===== config.mk =====
export PLATFORM = asap7
export DESIGN_NAME = mem_arbiter
export DESIGN_NICKNAME = d
export VERILOG_FILES = /design/src/rtl/mem_arbiter_pkg.sv /design/src/rtl/arb_rr2.sv /design/src/rtl/mem_arbiter.sv
export SDC_FILE = /design/constraint.sdc
export NUM_CORES = 1
export LEC_CHECK = 0
export BUFFER_PORTS_ARGS = -buffer_cell BUFx2_ASAP7_75t_R
export CAP_MARGIN = 5
export CORE_AREA = 1.5 1.5 12.1 12.3
export CORNER = BC
export DETAILED_ROUTE_END_ITERATION = 10
export DIE_AREA = 0 0 13.6 13.8
export GPL_TIMING_DRIVEN = 0
export PLACE_DENSITY = 0.65
export SLEW_MARGIN = 5
export SYNTH_ARGS = -nofsm -noshare
export SYNTH_HDL_FRONTEND = slang
export SYNTH_SLANG_ARGS = --single-unit
export TNS_END_PERCENT = 10

===== constraint.sdc =====
# times in ps, capacitances in fF
create_clock -name clk -period 290 [get_ports clk]
set_clock_uncertainty 5 [all_clocks]
set_input_delay 14.5 -clock clk [delete_from_list [all_inputs] [get_ports clk]]
set_output_delay 14.5 -clock clk [all_outputs]
set_load 5 [all_outputs]

===== src/rtl/mem_arbiter_pkg.sv =====
// Shared encodings for the two-port memory arbiter: FSM states and one-hot grants.
package mem_arbiter_pkg;

    // Arbiter phases. DRAIN is the single dead cycle between transactions.
    typedef enum logic [1:0] {
        ARB_IDLE  = 2'd0,
        ARB_BUSY  = 2'd1,
        ARB_DRAIN = 2'd2
    } arb_state_e;

    // One-hot grant vectors; bit index is the port number.
    localparam logic [1:0] GNT_NONE = 2'b00;
    localparam logic [1:0] GNT_P0   = 2'b01;
    localparam logic [1:0] GNT_P1   = 2'b10;

endpackage


===== src/rtl/arb_rr2.sv =====
// Combinational 2-way round-robin picker. ptr_i = 0 favours port 0 on contention.
module arb_rr2
    import mem_arbiter_pkg::*;
(
    input  logic [1:0] req_i,
    input  logic       ptr_i,
    output logic [1:0] grant_o
);

    // Single requester wins outright; on contention the pointer breaks the tie.
    always_comb begin
        grant_o = GNT_NONE;
        if (req_i == 2'b11)
            grant_o = ptr_i ? GNT_P1 : GNT_P0;
        else if (req_i[0])
            grant_o = GNT_P0;
        else if (req_i[1])
            grant_o = GNT_P1;
    end

endmodule


===== src/rtl/mem_arbiter.sv =====
// Shares one mem_fsm port between the CPU (port 0) and a secondary master
// (port 1). Round-robin, grant held for the whole transaction, one drain
// cycle between transactions so a requester's lingering enable is not
// mistaken for a new request.
module mem_arbiter
    import mem_arbiter_pkg::*;
#(
    parameter int ADDR_W = 16,
    parameter int DATA_W = 16
) (
    input  logic              clk,
    input  logic              rst,
    input  logic [ADDR_W-1:0] p0_addr,
    input  logic [DATA_W-1:0] p0_data_in,
    input  logic              p0_read_en,
    input  logic              p0_write_en,
    output logic [DATA_W-1:0] p0_data_out,
    output logic              p0_done,
    input  logic [ADDR_W-1:0] p1_addr,
    input  logic [DATA_W-1:0] p1_data_in,
    input  logic              p1_read_en,
    input  logic              p1_write_en,
    output logic [DATA_W-1:0] p1_data_out,
    output logic              p1_done,
    output logic [ADDR_W-1:0] mem_addr,
    output logic [DATA_W-1:0] mem_data_in,
    output logic              mem_read_en,
    output logic              mem_write_en,
    input  logic [DATA_W-1:0] mem_data_out,
    input  logic              mem_done,
    output logic [1:0]        grant,
    output logic              busy
);

    arb_state_e        state_q;
    logic              ptr_q;
    logic [1:0]        grant_q;
    logic [ADDR_W-1:0] addr_q;
    logic [DATA_W-1:0] wdata_q;
    logic              rd_q;
    logic              wr_q;

    logic [1:0]        req;
    logic [1:0]        pick;
    logic [ADDR_W-1:0] win_addr;
    logic [DATA_W-1:0] win_data;
    logic              win_rd;
    logic              win_wr;
    logic              done_fire;

    assign req = {p1_read_en | p1_write_en, p0_read_en | p0_write_en};

    arb_rr2 u_rr (
        .req_i   (req),
        .ptr_i   (ptr_q),
        .grant_o (pick)
    );

    // Select the winning port's request fields for capture on the grant edge.
    always_comb begin
        win_addr = p0_addr;
        win_data = p0_data_in;
        win_rd   = p0_read_en;
        win_wr   = p0_write_en;
        if (pick[1]) begin
            win_addr = p1_addr;
            win_data = p1_data_in;
            win_rd   = p1_read_en;
            win_wr   = p1_write_en;
        end
    end

    // Arbiter FSM: capture winner in IDLE, wait for mem_done in BUSY, one DRAIN cycle.
    always_ff @(posedge clk) begin
        if (rst) begin
            state_q <= ARB_IDLE;
            ptr_q   <= 1'b0;
            grant_q <= GNT_NONE;
            addr_q  <= '0;
            wdata_q <= '0;
            rd_q    <= 1'b0;
            wr_q    <= 1'b0;
        end else begin
            case (state_q)
                ARB_IDLE: begin
                    if (|req) begin
                        state_q <= ARB_BUSY;
                        grant_q <= pick;
                        // Only contention moves the pointer: hand the next tie to the loser.
                        if (&req)
                            ptr_q <= pick[0];
                        addr_q  <= win_addr;
                        wdata_q <= win_data;
                        // Read and write together means write.
                        wr_q    <= win_wr;
                        rd_q    <= win_rd & ~win_wr;
                    end
                end
                ARB_BUSY: begin
                    if (mem_done) begin
                        state_q <= ARB_DRAIN;
                        rd_q    <= 1'b0;
                        wr_q    <= 1'b0;
                    end
                end
                ARB_DRAIN: begin
                    state_q <= ARB_IDLE;
                    grant_q <= GNT_NONE;
                end
                default: begin
                    state_q <= ARB_IDLE;
                    grant_q <= GNT_NONE;
                    rd_q    <= 1'b0;
                    wr_q    <= 1'b0;
                end
            endcase
        end
    end

    // Completion is only honoured while a transaction is actually outstanding.
    assign done_fire = (state_q == ARB_BUSY) && mem_done;

    assign p0_done     = done_fire & grant_q[0];
    assign p1_done     = done_fire & grant_q[1];
    assign p0_data_out = p0_done ? mem_data_out : '0;
    assign p1_data_out = p1_done ? mem_data_out : '0;

    assign mem_addr     = addr_q;
    assign mem_data_in  = wdata_q;
    assign mem_read_en  = rd_q;
    assign mem_write_en = wr_q;
    assign grant        = grant_q;
    assign busy         = (state_q != ARB_IDLE);

endmodule


[Word level (Yosys, flattened, before mapping)]
Cells that the tools add are included.
Cells by class
  equal/unequal tests: 5
  muxes and demuxes: 20
  bitwise gates (word level): 8
  reductions and logical operators: 9
Operators with widths (count)
  $mux 16: 4
  $mux 2: 7
  $pmux 2 s2: 2
  $pmux 1 s3: 2
  $reduce_and 2->1: 3
  $mux 1: 5
  $eq 2x2->1 const B: 2
  $ne 2x2->1 const B: 2
  $reduce_and 4->1: 1
  $and 1x1->1: 3
  $not 1->1: 3
  $reduce_and 3->1: 1
  $eq 2x1->1 const B: 1
  $logic_not 2->1: 1
  $or 1x1->1: 2
  $reduce_bool 2->1: 1
  $reduce_or 2->1: 1
  $logic_and 1x1->1: 1
Word-level totals
  register bits: 39
  bits of input ports: 87
  output and inout bits: 71
  logic and storage cells: 49

[Longest topological paths before layout]
Gate-level depths: netlist (run 1).
  word-level depth: 9
  mapped depth: 6
  gate-level depth less buffers: 4

[Cells and area by module]
Synthesis (run 1) repeated with hierarchy kept, for this count alone.
Second synthesis, totals
  cells, all modules: 301
  area total of the unflattened synthesis: 34.088 um^2
By module, submodules not included
  mem_arbiter: instances 1, cells an instance 298, area an instance 33.811 um^2, seq. area each 11.372 um^2
  arb_rr2: instances 1, cells an instance 3, area an instance 0.277 um^2, seq. area each 0.000 um^2

[Least setup slack after synthesis (run 1)]
No wires, ideal clock.
  path kind: flip-flop to output port
  from: register state_q[1]
  to: output p0_data_out[10]
  data arrival time: 170.7 ps
  path slack: 99.8 ps
  stages on the path, launching flop included: 6
  buffers on the path: 1
  path through: DFFHQNx1 -> INVx1 -> OR3x1 -> NOR2x1 -> BUFx3 -> AND2x2
On the way
  longest elaborated chain between the ends: 4
Ends and longest elaborated chain
  start, declared: line mem_arbiter.sv:35  | arb_state_e state_q;
  start signal, assigned: line mem_arbiter.sv:76  | state_q <= ARB_IDLE;
  start signal, assigned: line mem_arbiter.sv:87  | state_q <= ARB_BUSY;
  start signal, assigned: line mem_arbiter.sv:101  | state_q <= ARB_DRAIN;
  $eq 2x1->1: line mem_arbiter.sv:121  | assign done_fire = (state_q == ARB_BUSY) && mem_done;
  $logic_and 1x1->1: line mem_arbiter.sv:121
  $and 1x1->1: line mem_arbiter.sv:123  | assign p0_done = done_fire & grant_q[0];
  via p0_done: line mem_arbiter.sv:18  | output logic p0_done,
  $mux 16: line mem_arbiter.sv:125  | assign p0_data_out = p0_done ? mem_data_out : '0;
  end, declared: line mem_arbiter.sv:17  | output logic [DATA_W-1:0] p0_data_out,
The timed path passes the listed nets, and every way through them passes these cells.

[Worst setup path in the final report (run 1)]
  from: register state_q[1]
  to: output p1_data_out[6]
On the way
  longest elaborated chain between the ends: 4
Ends and longest elaborated chain
  $eq 2x1->1: line mem_arbiter.sv:121
  $logic_and 1x1->1: line mem_arbiter.sv:121
  $and 1x1->1: line mem_arbiter.sv:124  | assign p1_done = done_fire & grant_q[1];
  $mux 16: line mem_arbiter.sv:126  | assign p1_data_out = p1_done ? mem_data_out : '0;
  end, declared: line mem_arbiter.sv:23  | output logic [DATA_W-1:0] p1_data_out,
No other way between the ends.

==> results of run 1 <==
registers in the layout, indices dropped and copies added, names as in the netlist:
signal and flops:
mem_addr 16, state_q 2, mem_write_en 1, grant 2, ptr_q 1, mem_read_en 1
mem_data_in 16
worst min path at each step:
stage | slack [ps] | from | to
4_1_cts | 0.1 | p0_data_in[8] | mem_data_in[8]
3_5_place_dp | 24 | rst | state_q[0]
3_3_place_gp | 23 | rst | state_q[0]
6_report | 2 | p0_addr[9] | mem_addr[9]
5_1_grt | 0.02 | p0_data_in[2] | mem_data_in[2]
2_1_floorplan | 4 | rst | state_q[0]
cell type report:
type,instances,area [um2]
fill,614,60.75
multi-input combinational,195,18.62
timing repair buffer,184,13.41
sequential,39,11.37
tap,78,2.274
buffer,23,2.187
inverter,41,1.793
clock buffer,8,1.035
cells in the mapped netlist:
master / instances
INVx1: 41
DFFHQNx1: 39
AO21x1: 35
NAND2x1: 35
AND2x2: 34
AND3x1: 33
OA211x2: 32
BUFx2: 16
NOR2x1: 7
BUFx6f: 4
OR3x1: 3
AND4x1: 2
AO32x1: 2
BUFx3: 2
OA21x2: 2
OAI21x1: 2
OR2x2: 2
AOI21x1: 1
BUFx12f: 1
NAND2x2: 1
NAND3x2: 1
OAI22x1: 1
OR4x2: 1
XNOR2x2: 1
cell families (layout without fill, tap and decap cells):
family,count (synthesis),after routing,synth area share (%)
xor gates and xnor gates,1,1,0.4721
AOI/OAI and AO/OA,75,75,22.75
and+or+nand+nor,119,119,31.59
DFF,39,39,33.48
buffers and inverters,64,256,11.72
what timing repair did:
| action | 4_1_cts | 5_1_grt |
|---|---|---|
| setup buffers | 0 | 0 |
| hold buffers | 12 | 15 |
| hold endpoints to repair | 11 | 15 |
worst register-to-register path: stages (launching register included):
cell and delay, ps:
DFFHQNx1 55, OAI21x1 29, NAND2x2 22, BUFx2 29
AO21x1 19, OA211x2 19
power groups by stage:
| stage | clock network, mW | logic [mW] | registers (mW) |
|---|---|---|---|
| floorplan | 0 | 0.205 | 0.267 |
| finish | 0.156 | 0.289 | 0.262 |
| global route | 0.165 | 0.303 | 0.264 |
| CTS | 0.159 | 0.288 | 0.262 |
| global placement | 0 | 0.282 | 0.269 |
| detailed placement | 0 | 0.283 | 0.269 |
metrics by stage:
stage / setup WS (ps) / cells / cell area [um2] / utilization, % / power, mW
after floorplan: 99.84 / 298 / 33.97 / - / 0.4721
after global placement: 83.13 / 533 / 47.69 / 42.79 / 0.5510
after detailed placement: 81.44 / 533 / 47.69 / 42.79 / 0.5525
after CTS: 34.65 / 553 / 49.60 / 44.51 / 0.7082
after global routing: 23.35 / 568 / 50.69 / 45.49 / 0.7316
final: 36.15 / 568 / 50.69 / 45.49 / 0.7063
layer usage:
layer / vias up / track usage, % / share of wire (%)
M1: 1366 / - / -
M2: 1569 / 13.04 / 39
M3: 219 / 11.57 / 41
M5: 0 / 2.822 / 7.1
M4: 68 / 3.823 / 13
M6: 0 / 0 / 0
M7: - / 0 / 0
==> results_dict.tcl, run 1 <==
set metrics [dict create \
    status "finished, final reports clean" \
    post-route-period-util_pct 87.54 \
    finalSetupViolCount 0 \
    dpl.hpwl_um 842.3 \
    routabilityCongestion 0.5217 \
    die_area_um2 187.7 \
    critical_path_class "register to primary output" \
    grt_pass1_vias 3254 \
    port_buffers 157 \
    cts_tree "done" \
    synth_cell_type_count 24 \
    pin_count 158 \
    initial_core_util_pct 30.48 \
    drive_gt1_share_pct 58.98 \
    wl_m2_um 400 \
    critPathMaxFanout 10 \
    cp_slowest_stage_delay_ps 60 \
    root_buffer "BUFx2" \
    r2r_slack_ps 103 \
    crit_buf_inv 3 \
    synth_top_cells_by_area "DFFHQNx1, OA211x2, AO21x1" \
    p_clk_share_pct 22.0 \
    clockBufferDepth 2 \
    clock-sinks 39 \
    totalWireLength_um 1016 \
    die_y_um 13.80 \
    arrival_ps 234 \
    ys_warn_count 1 \
    area_growth_pct 49.23 \
    worst_setup_path_end_kind "primary output" \
    holdPathStages 3 \
    power_density_nw_per_um2 13930 \
    numCtsBuffers 5 \
    drc 0 \
    p_int_mw 0.4665 \
    start_kind "register" \
    wl_per_cell_um 1.789 \
    finalCriticalPeriod_ps 253.9 \
    switchingPower_mw 0.2398 \
    fmax_ghz 3.939 \
    path_cells "INVx1 -> OR3x1 -> NOR2x1 -> BUFx3 -> AND2x2 -> BUFx2" \
    final-hold-violation-count 0 \
    maxCapViolCount 0 \
    core_um2 111.5 \
    cts_htree_levels 2 \
    drv_slew 0 \
    vdd_drop_max_v 0.003267 \
    cp-startpoint "state_q[1]" \
    hold_class "input pin to register" \
    crit_end "p1_data_out[6]" \
    switching_share_pct 33.95 \
    wl_m4_um 127 \
    whs_ps 1.598 \
    first_pass_iters 2 \
    setup_tns_ps 0 \
    ant_nets 0 \
    grt_pass1_wl_um 1548 \
    relSlewSlack_pct 84.00 \
    nNetsFinal 576 \
    reg2reg_to "mem_addr[7]" \
    initialDrtViolationCount 63 \
    yosys.area.top_type "DFFHQNx1" \
    diodes 0 \
    rsz0062_at_grt "no" \
    worstPathRequired_ps 271 \
    fp.dieW_um 13.60 \
    grt_overflow 0 \
    cp.depth 6 \
    via_count 3222 \
    layout_commonest_cell "BUFx2" \
    worst_slew_pin_slew_ps 51.19 \
    final_cell_mix "BUFx2, INVx1, DFFHQNx1" \
    ys_seq_area_share_pct 33.48 \
    routed-wl-m3_um 416 \
    grt_usage_pct 6.318 \
    combPwrFrac_pct 40.9 \
    viasPerCell 5.673 \
    syn_nets 385 \
    crit_path_top_delay_cell "DFFHQNx1" \
    syn_avg_cell_area_um2 0.1140 \
    timing.rr.start "ptr_q" \
    clk_latency_ps 39 \
    synth_area_um2 33.97 \
    clkTransAtPathRegs_ps 28 \
    yosys.area.top_type_share_pct 33.48 \
    p_leak_nw 31.84 \
    grt_max_degree 13 \
    rows 39 \
    ys_ff_latch 39 \
    cts_resized 0 \
    postSynthCellCount 298 \
    worst_path_dominant_cell_family "simple AND/OR/NAND/NOR gates" \
    r2r_cells 5 \
    p_seq_share_pct 37.0 \
]
(Power assumes the default switching activity.)
==> run 2: changes to the inputs <==
--- a/config.mk
+++ b/config.mk
@@ -11,7 +11,6 @@
 export CORNER = BC
 export DETAILED_ROUTE_END_ITERATION = 10
 export DIE_AREA = 0 0 13.6 13.8
-export GPL_TIMING_DRIVEN = 0
 export PLACE_DENSITY = 0.65
 export SLEW_MARGIN = 5
 export SYNTH_ARGS = -nofsm -noshare
==> results_dict.tcl, run 2 (synthesis results as in run 1) <==
set metrics [dict create \
    pin_count 158 \
    post-route-period-util_pct 87.11 \
    root_buffer "BUFx2" \
    multiInputGateArea_um2 18.62 \
    first_pass_iters 3 \
    p_seq_share_pct 37.6 \
    fmax_ghz 3.958 \
    viasPerCell 5.649 \
    totalWireLength_um 949 \
    grt_overflow 0 \
    die_y_um 13.80 \
    rows 39 \
    drive_gt1_share_pct 57.59 \
    grt_usage_pct 5.856 \
    final_cell_mix "BUFx2, INVx1, DFFHQNx1" \
    switching_share_pct 33.56 \
    maxCapViolCount 0 \
    power_density_nw_per_um2 14220 \
    status "finished, final reports clean" \
    switchingPower_mw 0.2346 \
    diodes 0 \
    clkTransAtPathRegs_ps 27 \
    port_buffers 157 \
    p_leak_nw 30.62 \
    p_int_mw 0.4645 \
    routabilityCongestion 0.5103 \
    final-hold-violation-count 0 \
    worstPathRequired_ps 271 \
    clockBufferDepth 2 \
    combPwrFrac_pct 39.0 \
    finalSetupViolCount 0 \
    worst_setup_path_end_kind "primary output" \
    fin_area_um2 49.18 \
    p_clk_share_pct 23.4 \
    whs_ps 1.163 \
    drc 0 \
    arrival_ps 233 \
    worst_slew_pin_slew_ps 149.4 \
    grt_max_degree 37 \
    critPathMaxFanout 17 \
    cts_tree "done" \
    fin_util_pct 44.13 \
    hold_class "input pin to register" \
    area_growth_pct 44.77 \
    initial_core_util_pct 30.48 \
    core_um2 111.5 \
    grt_pass1_vias 2987 \
    fillCellCount 559 \
    relSlewSlack_pct 53.31 \
    cts_htree_levels 2 \
    layout_commonest_cell "BUFx2" \
    nNetsFinal 560 \
    ant_nets 0 \
    via_count 3118 \
    setup_tns_ps 0 \
    start_kind "register" \
    initialDrtViolationCount 87 \
    instances_no_fill 552 \
    clock-sinks 39 \
    dpl.hpwl_um 744.7 \
    critical_path_class "register to primary output" \
    drv_slew 0 \
    rsz0062_at_grt "no" \
    dpl-instance-area_um2 46.00 \
    die_area_um2 187.7 \
    vdd_drop_max_v 0.003875 \
    clk_latency_ps 39 \
    grt_pass1_wl_um 1453 \
    seq_area_um2 11.37 \
    numCtsBuffers 5 \
    dp_cells 515 \
    wl_per_cell_um 1.719 \
    finalCriticalPeriod_ps 252.6 \
    fp.dieW_um 13.60 \
]
run 2: cell types whose count changed in the layout (fill, tap and decap cells not counted):
cell	delta
BUFx12	+3
BUFx3	+2
BUFx6f	-3
BUFx4f	-2
BUFx12f	-1
BUFx24	-1
BUFx2	-14
run 2: per-layer routing:
layer  global-route usage [%]  routed length [um]
M2                      12.83                 363
M3                      9.983                 385
M4                      3.674                 137
M5                      2.651                  63
M6                          0                   0
M7                          0                   0
run 2: final timing paths:
kind	startpoint	to	slack [ps]	cells after the start
setup reg to reg	state_q[0]	mem_addr[1]	97	4
setup / recovery	state_q[1]	p0_data_out[3]	37	5
hold reg to reg	mem_write_en	mem_write_en	48	3
hold / removal	p0_data_in[7]	mem_data_in[7]	1	3
run 2: layout make-up:
| cell class | instances | share of cell area [%] |
|---|---|---|
| multi-input combinational | 195 | 37.86 |
| clock buffer | 8 | 2.164 |
| timing repair buffer | 191 | 28.58 |
| sequential | 39 | 23.12 |
| tap | 78 | 4.625 |
| inverter | 41 | 3.647 |
run 2: through the flow:
| step | setup slack, ps | power [mW] |
|---|---|---|
| floorplan | 99.84 | 0.4721 |
| global placement | 86.83 | 0.5353 |
| detailed placement | 83.60 | 0.5365 |
| CTS | 36.35 | 0.7002 |
| global route | 23.47 | 0.7228 |
| finish | 37.38 | 0.6992 |
run 2: what timing repair did:
action / in CTS / in global routing
resized for setup: 0 / 0
setup buffers: 0 / 0
hold endpoints to repair: 13 / 15
hold buffers: 14 / 15
run 2: power by group through the flow:
stage	registers, mW	logic [mW]	clock network, mW
after floorplan	0.267	0.205	0
after global placement	0.271	0.265	0
after detailed placement	0.271	0.266	0
after CTS	0.263	0.271	0.166
after global routing	0.265	0.286	0.171
final	0.263	0.273	0.163
run 2: worst max-delay path: stages (launching register included):
cell and delay, ps:
DFFHQNx1 61, INVx1 17, OR3x1 31, NOR2x1 39, AND2x2 25, BUFx2 19
==> run 3: changes to the inputs <==
--- a/config.mk
+++ b/config.mk
@@ -7,11 +7,11 @@
 export LEC_CHECK = 0
 export BUFFER_PORTS_ARGS = -buffer_cell BUFx2_ASAP7_75t_R
 export CAP_MARGIN = 5
-export CORE_AREA = 1.5 1.5 12.1 12.3
+export CORE_AREA = 1.5 1.5 10.5 14.2
 export CORNER = BC
 export DETAILED_ROUTE_END_ITERATION = 10
-export DIE_AREA = 0 0 13.6 13.8
-export PLACE_DENSITY = 0.65
+export DIE_AREA = 0 0 12 15.7
+export PLACE_DENSITY = 0.64
 export SLEW_MARGIN = 5
 export SYNTH_ARGS = -nofsm -noshare
 export SYNTH_HDL_FRONTEND = slang
==> results_dict.tcl, run 3 (synthesis results as in run 1) <==
set metrics [dict create \
    via_count 3224 \
    grt_pass1_vias 3203 \
    layout_commonest_cell "BUFx2" \
    cts_tree "done" \
    drive_gt1_share_pct 57.77 \
    final_cell_mix "BUFx2, INVx1, DFFHQNx1" \
    grt_pass1_wl_um 1610 \
    combPwrFrac_pct 41.2 \
    fp.dieW_um 12 \
    numCtsBuffers 5 \
    fin_area_um2 49.41 \
    grt_usage_pct 6.588 \
    switchingPower_mw 0.2339 \
    diodes 0 \
    setup_ws_ps 34.92 \
    p_leak_nw 30.32 \
    clk_latency_ps 41 \
    rsz0062_at_grt "no" \
    post-route-period-util_pct 87.96 \
    clockBufferDepth 2 \
    worst_slew_pin_slew_ps 153.7 \
    status "finished, final reports clean" \
    finalSetupViolCount 0 \
    critical_path_class "register to primary output" \
    pin_count 158 \
    ant_nets 0 \
    p_seq_share_pct 39.5 \
    viasPerCell 5.676 \
    finalCriticalPeriod_ps 255.1 \
    vdd_drop_max_v 0.003947 \
    final-hold-violation-count 0 \
    fmax_ghz 3.920 \
    die_area_um2 188.4 \
    nNetsFinal 562 \
    grt_max_degree 41 \
    seq_area_um2 11.37 \
    hold_class "input pin to register" \
    setup_tns_ps 0 \
    worst_setup_path_end_kind "primary output" \
    p_int_mw 0.4346 \
    wl_per_cell_um 1.833 \
    drv_slew 0 \
    worstPathRequired_ps 271 \
    grt_overflow 0 \
    power_density_nw_per_um2 13530 \
    switching_share_pct 34.99 \
    clock-sinks 39 \
    cts_htree_levels 2 \
    rows 46 \
    arrival_ps 236 \
    start_kind "register" \
    dpl.hpwl_um 819.5 \
    cts_resized 0 \
    port_buffers 157 \
    dpl-instance-area_um2 46.26 \
    totalWireLength_um 1041 \
    dp_worst_setup_slack_ps 80.48 \
    routabilityCongestion 0.5386 \
    first_pass_iters 2 \
    relSlewSlack_pct 51.96 \
    critPathMaxFanout 17 \
    initial_core_util_pct 30.51 \
    maxCapViolCount 0 \
    initialDrtViolationCount 53 \
    multiInputGateArea_um2 18.62 \
    p_clk_share_pct 19.4 \
    area_growth_pct 45.45 \
    drc 0 \
    core_um2 111.3 \
    fillCellCount 628 \
    clkTransAtPathRegs_ps 17 \
    root_buffer "BUFx4" \
    die_y_um 15.70 \
]
==> run 3: per-layer routing <==
| layer | GRT usage (%) | vias to the layer above | routed length [um] | share of wire [%] |
|---|---|---|---|---|
| M7 | 0 | - | 0 | 0 |
| M6 | 0 | 0 | 0 | 0 |
| M5 | 4.165 | 0 | 104 | 10 |
| M4 | 2.072 | 91 | 89 | 8.5 |
| M3 | 12.52 | 212 | 448 | 43 |
| M2 | 13.54 | 1583 | 399 | 38 |
| M1 | - | 1338 | - | - |
==> run 3: area by class of cell <==
class / instances / area share (%)
multi-input combinational: 195 / 37.68
timing repair buffer: 193 / 28.59
sequential: 39 / 23.02
tap: 92 / 5.429
inverter: 41 / 3.629
clock buffer: 8 / 1.652
==> run 3: critical path, cell delays in order, from the launching register on <==
cell      delay (ps)
DFFHQNx1          58
INVx1             16
OR3x1             32
NOR2x1            39
AND2x2            25
BUFx2             19
==> run 3: power by group through the flow <==
stage	Sequential (mW)	Clock, mW	Combinational (mW)
5_1_grt	0.266	0.138	0.288
2_1_floorplan	0.267	0	0.205
3_3_place_gp	0.271	0	0.265
6_report	0.264	0.129	0.275
4_1_cts	0.264	0.134	0.277
3_5_place_dp	0.271	0	0.267
==> run 3: path summary, 6_finish.rpt <==
| path | startpoint | end | slack (ps) | depth (start not counted) |
|---|---|---|---|---|
| worst min-delay path | p0_data_in[3] | mem_data_in[3] | 1 | 3 |
| worst max register to register | state_q[0] | mem_data_in[11] | 104 | 3 |
| worst max-delay path | state_q[1] | p1_data_out[12] | 35 | 5 |
| worst min register to register | mem_write_en | mem_write_en | 49 | 3 |
==> run 3: repair_timing <==
item                      4_1_cts  5_1_grt
setup buffers                   0        0
hold buffers                   31        1
hold endpoints to repair       30        1
==> run 3: metrics by stage <==
stage | power [mW] | instances | hold slack [ps] | utilization [%]
3_3_place_gp | 0.5362 | 528 | 23.64 | 41.55
5_1_grt | 0.6919 | 568 | 0.09072 | 44.38
3_5_place_dp | 0.5377 | 528 | 23.71 | 41.55
6_report | 0.6686 | 568 | 0.9986 | 44.38
4_1_cts | 0.6747 | 567 | 0.02566 | 44.32
2_1_floorplan | 0.4721 | 298 | 4.234 | -
